===== src/rtl/int_controller_if.sv =====
// Request/acknowledge, injected-instruction and config bus between the CPU side and int_controller.
// Pure wiring: no latency of its own.
// No backpressure: the CPU paces the controller only through ACK and int_done.
//
// Signals:
//   irq[NUM_SRC]        peripheral requests (rising-edge sensitive)
//   ACK, int_done       CPU acknowledge / return-from-interrupt pulses
//   cfg_we/addr/wdata   config write port; cfg_rdata combinational read data
//   INT, INT_INSTR      interrupt request and injected instruction word
//   active_id, busy     source under service; controller not idle
//   timeout_err         sticky ACK-timeout flag
// Modports: master = CPU/peripheral side, slave = controller.
interface int_controller_if #(
    parameter int NUM_SRC = 8
);
    logic [NUM_SRC-1:0] irq;
    logic               ACK;
    logic               int_done;
    logic               cfg_we;
    logic [4:0]         cfg_addr;
    logic [31:0]        cfg_wdata;
    logic [31:0]        cfg_rdata;
    logic               INT;
    logic [31:0]        INT_INSTR;
    logic [3:0]         active_id;
    logic               busy;
    logic               timeout_err;

    modport master (
        output irq, ACK, int_done, cfg_we, cfg_addr, cfg_wdata,
        input  cfg_rdata, INT, INT_INSTR, active_id, busy, timeout_err
    );

    modport slave (
        input  irq, ACK, int_done, cfg_we, cfg_addr, cfg_wdata,
        output cfg_rdata, INT, INT_INSTR, active_id, busy, timeout_err
    );
endinterface


===== src/rtl/int_controller.sv =====
// Edge-latching, masked, fixed-priority interrupt controller that injects NOOP pad + handler jump.
// Latency: irq edge -> INT in 2 cycles; ACK -> first injected word next cycle.
// Backpressure: holds INT until ACK, then blocks new service until int_done.
//
// Ports: clk, rst (synchronous, active high), ic_if (int_controller_if.slave):
//   irq/ACK/int_done/cfg_we/cfg_addr/cfg_wdata in; cfg_rdata/INT/INT_INSTR/active_id/busy/timeout_err out.
// Optional macro INT_TIMEOUT_EN: abandon a REQ after TIMEOUT cycles without ACK and set sticky timeout_err.
// Config map: 0..NUM_SRC-1 vector[26:0]; 0x10 enable mask; 0x11 pending (read, write-1-to-clear).
module int_controller #(
    parameter int NUM_SRC = 8,
    parameter int INJ_PAD = 2,
    parameter int TIMEOUT = 255
) (
    input logic             clk,
    input logic             rst,
    int_controller_if.slave ic_if
);
    localparam logic [31:0] NOOP      = 32'h7800_0000;
    localparam logic [4:0]  ADDR_MASK = 5'h10;
    localparam logic [4:0]  ADDR_PEND = 5'h11;
    localparam logic [4:0]  ADDR_NSRC = 5'(NUM_SRC);
    // Internal source vectors are always 16 wide so a 4-bit id indexes them cleanly;
    // bits at or above NUM_SRC are forced to zero.
    localparam logic [15:0] SRC_MASK  = 16'((32'd1 << NUM_SRC) - 32'd1);
    localparam logic [2:0]  PAD_LAST  = 3'((INJ_PAD > 0) ? INJ_PAD - 1 : 0);

    typedef enum logic [2:0] {S_IDLE, S_REQ, S_PAD, S_JMP, S_SERVICE} state_t;

    state_t      state_q, state_d;
    logic [15:0] pend_q, pend_d;
    logic [15:0] mask_q, mask_d;
    logic [15:0] irq_q;
    logic [26:0] vec_q [16];
    logic [3:0]  id_q, id_d;
    logic [2:0]  pad_q, pad_d;

    logic [15:0] irq_ext, edge_set, elig, w1c, ack_clr;
    logic [3:0]  winner;
    logic        win_vld;
    logic        ack_take;
    logic        to_hit;
    logic        unused_wdata;

    assign unused_wdata = &{1'b0, ic_if.cfg_wdata[31:27]};

    assign irq_ext  = 16'(ic_if.irq);
    assign edge_set = irq_ext & ~irq_q;
    assign elig     = pend_q & mask_q;
    assign w1c      = (ic_if.cfg_we && ic_if.cfg_addr == ADDR_PEND) ? ic_if.cfg_wdata[15:0] : 16'd0;
    assign ack_clr  = ack_take ? (16'd1 << id_q) : 16'd0;

    // A new edge overrides both W1C and the ACK clear on the same bit.
    assign pend_d = ((pend_q & ~w1c & ~ack_clr) | edge_set) & SRC_MASK;
    assign mask_d = (ic_if.cfg_we && ic_if.cfg_addr == ADDR_MASK) ?
                    (ic_if.cfg_wdata[15:0] & SRC_MASK) : mask_q;

    // Lowest index wins: scan downward so the last hit is the lowest.
    always_comb begin
        winner  = 4'd0;
        win_vld = 1'b0;
        for (int i = 15; i >= 0; i--) begin
            if (elig[i]) begin
                winner  = 4'(i);
                win_vld = 1'b1;
            end
        end
    end

    always_comb begin
        state_d  = state_q;
        id_d     = id_q;
        pad_d    = pad_q;
        ack_take = 1'b0;
        case (state_q)
            S_IDLE: begin
                if (win_vld) begin
                    id_d    = winner;
                    state_d = S_REQ;
                end
            end
            S_REQ: begin
                // ACK takes precedence over a timeout in the same cycle.
                if (ic_if.ACK) begin
                    ack_take = 1'b1;
                    pad_d    = 3'd0;
                    if (INJ_PAD > 0) state_d = S_PAD;
                    else             state_d = S_JMP;
                end else if (to_hit) begin
                    state_d = S_IDLE;
                end
            end
            S_PAD: begin
                if (pad_q == PAD_LAST) state_d = S_JMP;
                else                   pad_d   = pad_q + 3'd1;
            end
            S_JMP:     state_d = S_SERVICE;
            S_SERVICE: if (ic_if.int_done) state_d = S_IDLE;
            default:   state_d = S_IDLE;
        endcase
    end

    always_ff @(posedge clk) begin
        if (rst) begin
            state_q <= S_IDLE;
            pend_q  <= '0;
            mask_q  <= '0;
            irq_q   <= '0;
            id_q    <= '0;
            pad_q   <= '0;
            for (int i = 0; i < 16; i++) vec_q[i] <= '0;
        end else begin
            state_q <= state_d;
            pend_q  <= pend_d;
            mask_q  <= mask_d;
            irq_q   <= irq_ext;
            id_q    <= id_d;
            pad_q   <= pad_d;
            if (ic_if.cfg_we && ic_if.cfg_addr < ADDR_NSRC)
                vec_q[ic_if.cfg_addr[3:0]] <= ic_if.cfg_wdata[26:0];
        end
    end

`ifdef INT_TIMEOUT_EN
    localparam logic [15:0] TO_LAST = 16'(TIMEOUT - 1);
    logic [15:0] to_q;
    logic        err_q;

    // to_q counts completed REQ cycles; the TIMEOUT-th one without ACK abandons the request.
    assign to_hit = (state_q == S_REQ) && (to_q == TO_LAST);

    always_ff @(posedge clk) begin
        if (rst) begin
            to_q  <= '0;
            err_q <= 1'b0;
        end else begin
            if (state_q == S_REQ && state_d == S_REQ) to_q <= to_q + 16'd1;
            else                                       to_q <= '0;
            if (to_hit && !ic_if.ACK) err_q <= 1'b1;
        end
    end
    assign ic_if.timeout_err = err_q;
`else
    localparam int unused_timeout = TIMEOUT;
    assign to_hit            = 1'b0;
    assign ic_if.timeout_err = 1'b0;
`endif

    assign ic_if.INT       = (state_q == S_REQ);
    assign ic_if.busy      = (state_q != S_IDLE);
    assign ic_if.active_id = id_q;
    assign ic_if.INT_INSTR = (state_q == S_JMP) ? {5'b10100, vec_q[id_q]} : NOOP;

    always_comb begin
        ic_if.cfg_rdata = 32'd0;
        if (ic_if.cfg_addr < ADDR_NSRC)      ic_if.cfg_rdata = {5'd0, vec_q[ic_if.cfg_addr[3:0]]};
        else if (ic_if.cfg_addr == ADDR_MASK) ic_if.cfg_rdata = {16'd0, mask_q};
        else if (ic_if.cfg_addr == ADDR_PEND) ic_if.cfg_rdata = {16'd0, pend_q};
    end
endmodule

===== src/flat_wrapper.sv =====
// flat-port wrapper written by rule: the top's interface ports become plain ports
module int_controller_flat 
#(
    parameter int NUM_SRC = 8,
    parameter int INJ_PAD = 2,
    parameter int TIMEOUT = 255
)
  (clk, rst, ic_if_irq, ic_if_ACK, ic_if_int_done, ic_if_cfg_we, ic_if_cfg_addr, ic_if_cfg_wdata, ic_if_cfg_rdata, ic_if_INT, ic_if_INT_INSTR, ic_if_active_id, ic_if_busy, ic_if_timeout_err);
  int_controller_if #(.NUM_SRC(NUM_SRC)) ic_if_i ();
  input logic clk;
  input logic rst;
  input wire logic [$bits(ic_if_i.irq)-1:0] ic_if_irq;
  input wire logic [$bits(ic_if_i.ACK)-1:0] ic_if_ACK;
  input wire logic [$bits(ic_if_i.int_done)-1:0] ic_if_int_done;
  input wire logic [$bits(ic_if_i.cfg_we)-1:0] ic_if_cfg_we;
  input wire logic [$bits(ic_if_i.cfg_addr)-1:0] ic_if_cfg_addr;
  input wire logic [$bits(ic_if_i.cfg_wdata)-1:0] ic_if_cfg_wdata;
  output wire logic [$bits(ic_if_i.cfg_rdata)-1:0] ic_if_cfg_rdata;
  output wire logic [$bits(ic_if_i.INT)-1:0] ic_if_INT;
  output wire logic [$bits(ic_if_i.INT_INSTR)-1:0] ic_if_INT_INSTR;
  output wire logic [$bits(ic_if_i.active_id)-1:0] ic_if_active_id;
  output wire logic [$bits(ic_if_i.busy)-1:0] ic_if_busy;
  output wire logic [$bits(ic_if_i.timeout_err)-1:0] ic_if_timeout_err;
  assign ic_if_i.irq = ic_if_irq;
  assign ic_if_i.ACK = ic_if_ACK;
  assign ic_if_i.int_done = ic_if_int_done;
  assign ic_if_i.cfg_we = ic_if_cfg_we;
  assign ic_if_i.cfg_addr = ic_if_cfg_addr;
  assign ic_if_i.cfg_wdata = ic_if_cfg_wdata;
  assign ic_if_cfg_rdata = ic_if_i.cfg_rdata;
  assign ic_if_INT = ic_if_i.INT;
  assign ic_if_INT_INSTR = ic_if_i.INT_INSTR;
  assign ic_if_active_id = ic_if_i.active_id;
  assign ic_if_busy = ic_if_i.busy;
  assign ic_if_timeout_err = ic_if_i.timeout_err;
  int_controller #(.NUM_SRC(NUM_SRC), .INJ_PAD(INJ_PAD), .TIMEOUT(TIMEOUT)) u_core (.clk(clk), .rst(rst), .ic_if(ic_if_i));
endmodule

===== config.mk =====
export PLATFORM = ihp-sg13g2
export DESIGN_NAME = int_controller_flat
export DESIGN_NICKNAME = d
export VERILOG_FILES = /design/src/rtl/int_controller_if.sv /design/src/rtl/int_controller.sv /design/src/flat_wrapper.sv
export SDC_FILE = /design/constraint.sdc
export NUM_CORES = 1
export LEC_CHECK = 0
export BUFFER_PORTS_ARGS = -buffer_cell sg13g2_buf_2
export CAP_MARGIN = 10
export CELL_PAD_IN_SITES_DETAIL_PLACEMENT = 0
export CELL_PAD_IN_SITES_GLOBAL_PLACEMENT = 1
export CORE_MARGIN = 25
export CORE_UTILIZATION = 45
export CTS_CLUSTER_SIZE = 7
export DETAILED_ROUTE_END_ITERATION = 6
export PLACE_DENSITY_LB_ADDON = 0.1
export REMOVE_ABC_BUFFERS = 1
export SLEW_MARGIN = 20
export SYNTH_ARGS = -nofsm -noshare
export SYNTH_HDL_FRONTEND = slang
export SYNTH_SLANG_ARGS = --single-unit

===== constraint.sdc =====
create_clock -name clk -period 2.02 [get_ports clk]
set_clock_uncertainty 0.1 [all_clocks]
set_input_delay 0.202 -clock clk [delete_from_list [all_inputs] [get_ports clk]]
set_output_delay 0.202 -clock clk [all_outputs]
set_load 0.02 [all_outputs]

* Word-level counts from Yosys, hierarchy flattened
Memories as Yosys holds them, arrays and structs flattened. A register that Yosys moved wholly into a read port is not among the register bits.
Index checks and enable logic that the tools add are counted.
** Operators by class
- Muxes and demuxes :: 58
- Multipliers :: 0
- Equality and inequality tests :: 12
- Divide/modulo/power cells :: 0
- Reductions and logical operators :: 10
- Shift operators :: 1
- Order comparisons :: 1
- Bitwise gates (word level) :: 8
- Add/sub/neg operators :: 1
** Operator list (number)
- two-way mux 32 bit :: 3
- two-way mux 4 bit :: 19
- AND 8 bit :: 4
- two-way mux 27 bit :: 1
- OR reduction 27 bit :: 1
- two-way mux 1 bit :: 24
- two-way mux 8 bit :: 3
- NOT 8 bit :: 3
- two-way mux 3 bit :: 6
- case mux 3 bit (5 select lines) :: 1
- == test 5 bit (second input constant) :: 2
- OR 8 bit :: 1
- << shifter 1 x 4 -> 8 bit (first input constant) :: 1
- == test 3 x 1 -> 1 bit (second input constant) :: 2
- == test 3 x 2 -> 1 bit (second input constant) :: 2
- inequality test 2 bit (second input constant) :: 3
- case mux 3 bit (2 select lines) :: 1
- less-than comparator 5 x 4 -> 1 bit (second input constant) :: 1
- inequality test 2 x 1 -> 1 bit (second input constant) :: 2
- AND reduction 4 bit :: 1
- adder 3 x 1 -> 3 bit (second input constant) :: 1
- == test 3 bit (second input constant) :: 1
- logical AND 1 bit :: 3
- logical NOT 3 bit :: 1
- 4 further kinds :: 4
** Storage, ports and cells
- Word-level logic and storage cells :: 98
- Bits in registers :: 34
- Memories :: 1
- Output and inout port bits :: 71
- Input bits :: 50
- RAM bits :: 432
- Bits in read-only memories :: 0
- Latch bits :: 0
** Memory list
- u_core.vec_q :: words 16, width 27, rd ports 2, clocked after memory_dff 1, write ports 16, line int_controller.sv:33 : logic [26:0] vec_q [16];

* Longest topological paths before layout
Gate-level depths: netlist (run 1).
- Depth after elaboration :: 19
- Gate-level depth with buffers :: 8
- Depth with buffers taken out :: 4

* Worst setup path after synthesis (run 1)
Ideal clock, no wire load.
- Path kind :: input-to-output
- Start point :: input ic_if_cfg_addr[0]
- End point :: output ic_if_cfg_rdata[0]
- Arrival :: 984 ps
- Path buffers :: 3
- Stages :: 6
- Data required time :: 1718 ps
- Setup slack :: 734 ps
- Cell sequence :: buf_8 > buf_8 > buf_4 > mux4_1 > nand2_1 > nand3b_1
** On the way
- Word-level cells in the longest chain between the ends :: 4
- Elaborated cells on any way between the ends :: 7
- Those cells by class :: order compare: 1; eq/ne: 2; mux: 3; memory: 1
** Ends and longest elaborated chain
- start: declaration :: line flat_wrapper.sv:16 : input wire logic [$bits(ic_if_i.cfg_addr)-1:0] ic_if_cfg_addr;
- parallel branches: the longest is 3 deep, another holds memory (16 x 27 bit)
- two-way mux 32 bit (*) :: line int_controller.sv:155 : if (ic_if.cfg_addr < ADDR_NSRC) ic_if.cfg_rdata = {5'd0, vec_q[ic_if.cfg_addr[3:0]]};
- end: declaration :: line flat_wrapper.sv:18 : output wire logic [$bits(ic_if_i.cfg_rdata)-1:0] ic_if_cfg_rdata;
Mark *: on every way between the ends.

==> summary.md, run 1 <==
| Metric | Value |
|---|---|
| Status | `finished clean` |
| Final setup vio count | `0` |
| Worst-path cell chain | `buf_2 -> buf_4 -> mux4_1 -> nand2b_1 -> a21oi_1 -> buf_2` |
| Slowest CP cell | `dfrbpq_1` |
| Initial antenna violation count | `0` |
| Switching power | `1.97 mW` |
| Placement row count | `65` |
| Sink Count | `252` |
| Most frequent CP cell | `buf_2` |
| Synth Register Bits | `252` |
| Power Internal | `10.3 mW` |
| Final-report hold violation count | `0` |
| Synth unique cells | `35` |
| Num CTS Buffers | `45` |
| RD Place Congestion | `0.500` |
| Layout Nets | `2040` |
| Kind of critical path | `reg -> out` |
| Vias | `11600` |
| Ratio of cells with drive above 1 in the final layout | `0.165` |
| Synth Area per Inst | `18.4 µm²` |
| Routed Antenna Nets | `0` |
| Element type at the critical path end | `primary output` |
| Die ar. | `90300 µm²` |
| Ys flop type | `dfrbpq_1` |
| Final HPWL DP | `46.1 mm` |
| Reg power frac | `0.558` |
| YS warnings | `1` |
| Core Area | `61400 µm²` |
| Logic pwr share | `0.051` |
| DR WL/cell | `30.2 µm` |
| Cell area after synthesis | `28200 µm²` |
| Largest net degree at the start of global routing | `9` |
| Drt drc | `0` |
| Pwr dens | `379 nW/µm²` |
| GRT Overall Usage | `0.0861` |
| WP data required | `1720 ps` |
| Area contributors post-synth | `dfrbpq_1 44%, mux4_1 15%, nand2b_1 8.5%, o21ai_1 7.4%, nand2_1 5.4%` |
| Routed wire length | `60.2 mm` |
| Worst Max-Slew Pin Slew | `534 ps` |
| Clock power share | `0.391` |
| Initial core utilization | `0.460` |
| Vias in the first global route | `12000` |
| Critical Path Start Type | `flip-flop` |
| CTS root buffer | `buf_8` |
| Worst path max stage delay | `400 ps` |
| Max FO, Critical Path | `8` |
| Die W | `301 µm` |
| RSZ-0062 raised after global routing | `false` |
| Sw Share | `0.160` |
| Placed insts | `1918` |
| Fillcell total | `3403` |
| Longest Clk Path Bufs | `3` |
| Synth top area share | `0.437` |
| F_max | `541 MHz` |
| Grt ovf | `0` |
| Max cap viols | `0` |
| Most common cell in the synthesized netlist | `nand2b_1` |
| Non-filler cells, final | `1992` |
| Pre-antenna DRT Iters | `5` |
| Synth area leader | `dfrbpq_1` |
| H-tree Lvls | `3` |
| Crit path DAT | `1550 ps` |
| Cell count after synthesis | `1536` |
| Port Buffers | `107` |
| Slew headroom | `0.787` |
| Die height | `301 µm` |
| Drt via density | `5.81` |
| LEAKAGE | `1980 nW` |
| Worst skew pair latency | `310 ps` |
| Diodes inserted | `0` |
| First-iteration detailed-routing DRC count | `673` |
| Worst-path clk slew | `30 ps` |
| CTS tree | `done` |
| Most instantiated cells after synthesis | `264 x nand2b_1, 252 x dfrbpq_1, 229 x o21ai_1` |
| Pwr Total | `12.3 mW` |
| Tap cells | `0` |
| Seq/Total Area, Yosys | `0.437` |
| Fin util | `0.529` |
| Maximum VDD drop | `14100 µV` |
| Tcrit/Tclk final | `0.915` |
| Max-fanout violation count | `0` |
| Fin crit period | `1850 ps` |
| Final Max Tran Viols | `0` |
| First-pass GRT wire length | `89.5 mm` |
| Io pins | `121` |
| Area Growth Syn to Fin | `15.1%` |
| Worst hold path type | `in -> reg` |
==> per-stage QoR <==
step	worst slack [ps]	hold slack [ps]	TNS, ps	cell area (µm²)
floorplan	-551	155	-80060	27400
global placement	110	199	0	30100
detailed placement	132	202	0	30100
CTS	76.2	0.671	0	32500
global route	10.2	1.23	0	32500
finish	171	30.7	0	32500
==> routing by layer <==
layer   routed length [µm]  GRT usage  vias to the layer above
Metal1                   -          -                     6206
Metal5                   9          0                        -
Metal2               32800      0.212                     5229
Metal3               26600      0.140                      139
Metal4                 891          0                        2
==> cell type report <==
cell class | count | area (µm²) | area share
clock buffers | 49 | 2030 | 0.0623
flip-flops and latches | 252 | 12300 | 0.380
tie cells | 260 | 1890 | 0.0581
multi-input cells | 1083 | 13100 | 0.403
inverters | 17 | 92.5 | 0.00285
repair buffers | 331 | 3040 | 0.0936
==> worst paths after layout <==
check                                         from                  to  slack [ps]  depth (start not counted)
worst min-delay path            ic_if_cfg_wdata[8]  u_core.vec_q[1][8]          30                          3
worst max-delay path                     flip-flop  ic_if_INT_INSTR[3]         170                          6
worst max register to register   u_core.state_q[2]    u_core.pend_q[1]         620                          4
worst min register to register     u_core.irq_q[1]    u_core.pend_q[1]         210                          2
==> cells in the final DEF, fill, tap and decap left out, types with 3 or more instances in the layout <==
cell           Yosys  routed
a21o_1             5       5
a21oi_1           59      59
a221oi_1           6       6
a22oi_1            5       5
and2_1             3       3
buf_1             59     139
buf_16            12      40
buf_2             48     155
buf_4             23       8
buf_8             40      14
dfrbpq_1         252     251
dlygate4sd3_1      0      24
inv_1             17      17
mux2_1             9       9
mux4_1           108     108
nand2_1          211     211
nand2_2           94      94
nand2b_1         264     264
nand2b_2           3       3
nand3_1            7       7
nand3b_1          11      11
nand4_1           10      10
nor2_1             5       5
nor2_2             3       3
nor2b_1           23      23
nor3_1             8       8
nor4_2            10      10
o21ai_1          229     229
or2_1              5       5
tiehi              1     253
tielo              1       7
==> critical path: cells and delay by family (launching register included) <==
family                 cells  cell delay, ps
and+or+nand+nor            1              40
AOI/OAI and AO/OA          1              70
buffers and inverters      3             480
muxes                      1             250
DFF                        1             400
==> logic make-up (layout without fill, tap and decap cells) <==
group           count (synthesis)  in the layout  share of synthesized area
simple gates                  662            662                      0.213
compound gates                304            304                     0.0997
flops                         252            252                      0.437
buf+inv                       199            397                     0.0983
mux                           117            117                      0.151
other cells                     2            260                   0.000514
==> sequential cells by signal (all words and copies together), names as in the netlist, named ones only <==
name,count
u_core.pend_q,8
u_core.mask_q,8
u_core.ic_if.active_id,3
u_core.irq_q,8
u_core.state_q,3
u_core.vec_q,216
u_core.pad_q,3
==> power by group through the flow <==
stage,Combinational (mW),Clock (mW),Sequential [mW]
after floorplan,0.327,0,6.91
after detailed placement,0.596,0,6.92
after CTS,0.626,4.85,6.86
after global routing,0.683,5.03,6.86
after global placement,0.594,0,6.91
final,0.630,4.81,6.86
==> what timing repair did <==
item,in CTS,in global routing
setup endpoints to repair,0,3
gates resized for setup,0,1
hold endpoints to repair,61,0
setup buffers,0,1
hold buffers,24,0
No activity file was read; power rests on OpenSTA's default activity.
==> inputs of run 2 (changes only) <==
- ABC_AREA: default -> 1
==> summary.md, run 2 <==
| Metric | Value |
|---|---|
| Element type at the critical path end | `primary output` |
| Worst Max-Slew Pin Slew | `553 ps` |
| Synth Register Bits | `252` |
| Placement row count | `61` |
| Drt drc | `0` |
| Tcrit/Tclk final | `0.938` |
| Slowest CP cell | `dfrbpq_1` |
| Final setup vio count | `0` |
| H-tree Lvls | `3` |
| Num CTS Buffers | `45` |
| Worst hold path type | `in -> reg` |
| Worst-path clk slew | `30 ps` |
| LEAKAGE | `1650 nW` |
| Vias | `12900` |
| Layout Nets | `2184` |
| Most instantiated cells after synthesis | `345 x o21ai_1, 252 x dfrbpq_1, 218 x nand2_1` |
| Worst path max stage delay | `230 ps` |
| CTS tree | `done` |
| Cell count after synthesis | `1630` |
| WP data required | `1720 ps` |
| Final Max Tran Viols | `0` |
| Maximum VDD drop | `12200 µV` |
| Sink Count | `252` |
| Area contributors post-synth | `dfrbpq_1 49%, o21ai_1 13%, a22oi_1 7.3%, nand2_1 6.3%, a21oi_1 4.5%` |
| Diodes inserted | `0` |
| Routed Antenna Nets | `0` |
| Area Growth Syn to Fin | `20.8%` |
| Max reg flops | `216` |
| GRT Overall Usage | `0.102` |
| Die ar. | `81600 µm²` |
| Hold Crit Start | `ic_if_cfg_wdata[5]` |
| Crit path DAT | `1590 ps` |
| RSZ-0062 raised after global routing | `false` |
| Fillcell total | `3083` |
| Reg2reg start | `u_core.state_q[0]` |
| Synth area leader | `dfrbpq_1` |
| WL Metal2 | `32.6 mm` |
| Io pins | `121` |
| Synth unique cells | `27` |
| Placed insts | `2075` |
| Status | `finished clean` |
| Non-filler cells, final | `2136` |
| Die W | `286 µm` |
| Die height | `286 µm` |
| Grt ovf | `0` |
| F_max | `528 MHz` |
| Worst skew pair latency | `310 ps` |
| First-iteration detailed-routing DRC count | `795` |
| Synth Area per Inst | `15.3 µm²` |
| YS warnings | `1` |
| Routed wire length | `64.6 mm` |
| Pwr dens | `404 nW/µm²` |
| CTS root buffer | `buf_8` |
| Final-report hold violation count | `0` |
| Synth top area share | `0.494` |
| Seq/Total Area, Yosys | `0.494` |
| Register area | `12300 µm²` |
| Slew headroom | `0.780` |
| Core Area | `54200 µm²` |
| Initial core utilization | `0.461` |
| Vias in the first global route | `13000` |
| Port Buffers | `107` |
| Kind of critical path | `reg -> out` |
| Worst-path cell chain | `buf_1 -> buf_2 -> buf_2 -> mux2_1 -> a22oi_1 -> a21oi_1 -> buf_2` |
| Commonest non-fill, non-tap cells in the layout | `345 x o21ai_1, 253 x tiehi, 252 x dfrbpq_1` |
| Max cap viols | `0` |
| Largest net degree at the start of global routing | `9` |
| Ratio of cells with drive above 1 in the final layout | `0.139` |
| Cell area after synthesis | `25000 µm²` |
| Post CTS Setup Buffer Count | `0` |
| Tap cells | `0` |
| Most frequent CP cell | `buf_2` |
| Top delay family on crit path | `buffers and inverters` |
| Most common cell in the synthesized netlist | `o21ai_1` |
| Drt via density | `6.02` |
| WP buf/inv | `4` |
| First-pass GRT wire length | `95.7 mm` |
| Max-fanout violation count | `0` |
| Ys flop type | `dfrbpq_1` |
| Setup TNS | `0 ps` |
| RD Place Congestion | `0.510` |
| Longest Clk Path Bufs | `3` |
| Metal4 wire len | `2.08 mm` |
| Fin crit period | `1890 ps` |
| DR WL/cell | `30.3 µm` |
| Pre-antenna DRT Iters | `4` |
| Length of routed Metal3 wiring | `30.0 mm` |
| Biggest register | `u_core.vec_q` |
| Commonest non-fill, non-tap cell in the layout | `o21ai_1` |
| FF-to-FF setup slack | `690 ps` |
| Max FO, Critical Path | `8` |
| Critical Path Start Type | `flip-flop` |
| Final HPWL DP | `48.8 mm` |
| Initial antenna violation count | `0` |
| Area of the multi-input gates | `10300 µm²` |
run 2: cell count changes in the layout (fill, tap and decap cells not counted), moves of 12 or more:
cell,change
a21oi_1,+64
a22oi_1,+162
buf_1,+32
buf_2,-16
dlygate4sd3_1,-12
inv_1,+107
mux2_1,+18
mux4_1,-108
nand2_2,-12
nand2b_1,-231
nor2_1,+68
o21ai_1,+116
run 2: area by class of cell:
type,count,share of cell area
timing repair buffer,329,0.0946
tie,260,0.0625
clock buffer,49,0.0672
multi-input combinational,1114,0.342
sequential,252,0.409
inverter,132,0.0249
run 2: worst paths after layout:
check	depth (start not counted)	endpoint
worst min register to register	2	u_core.mask_q[7]
worst max register to register	7	u_core.pend_q[7]
worst min-delay path	3	u_core.mask_q[5]
worst max-delay path	7	ic_if_INT_INSTR[10]
run 2: worst register-to-register path, stage delays in order (launching register included):
cell      delay, ps
dfrbpq_1        180
inv_1            60
nor3_1          170
nand2_1         180
nor2b_1         210
nand3_1         140
a22oi_1         120
nor2_1           50
run 2: through the flow:
stage | area, µm² | worst slack [ps] | hold WS, ps | utilization | total power [mW]
CTS | 30200 | 13.3 | 0.786 | 0.556 | 12.2
detailed placement | 27900 | 172 | 189 | 0.515 | 7.41
floorplan | 25300 | -1430 | 155 | - | 7.16
global placement | 27900 | 180 | 187 | 0.515 | 7.41
finish | 30200 | 126 | 28.1 | 0.556 | 12.2
global route | 30200 | 3.67 | 2.79 | 0.556 | 12.4
run 2: cells by family after synthesis:
group	Yosys count	synth area share
compound gates	635	0.242
xor+xnor	1	0.000581
buf+inv	262	0.0927
flops	252	0.494
mux	27	0.0196
other cells	2	0.000581
simple gates	451	0.150
run 2: per-layer routing:
metal,up-vias,track usage,share of wire
Metal1,6540,-,-
Metal2,5990,0.241,0.50
Metal3,339,0.172,0.46
Metal4,0,0.00205,0.032
Metal5,-,0,0
run 2: timing repair:
| action | 4_1_cts | 5_1_grt |
|---|---|---|
| hold endpoints to repair | 20 | 0 |
| hold buffers | 12 | 0 |
| endpoints found under the setup margin | 6 | 18 |
| pin swaps | 0 | 0 |
| resized for setup | 3 | 7 |
run 2: where the power goes:
part | internal [mW] | switching, mW
clock | 3.19 | 1.62
sequential | 6.82 | 0.0219
combinational | 0.142 | 0.405
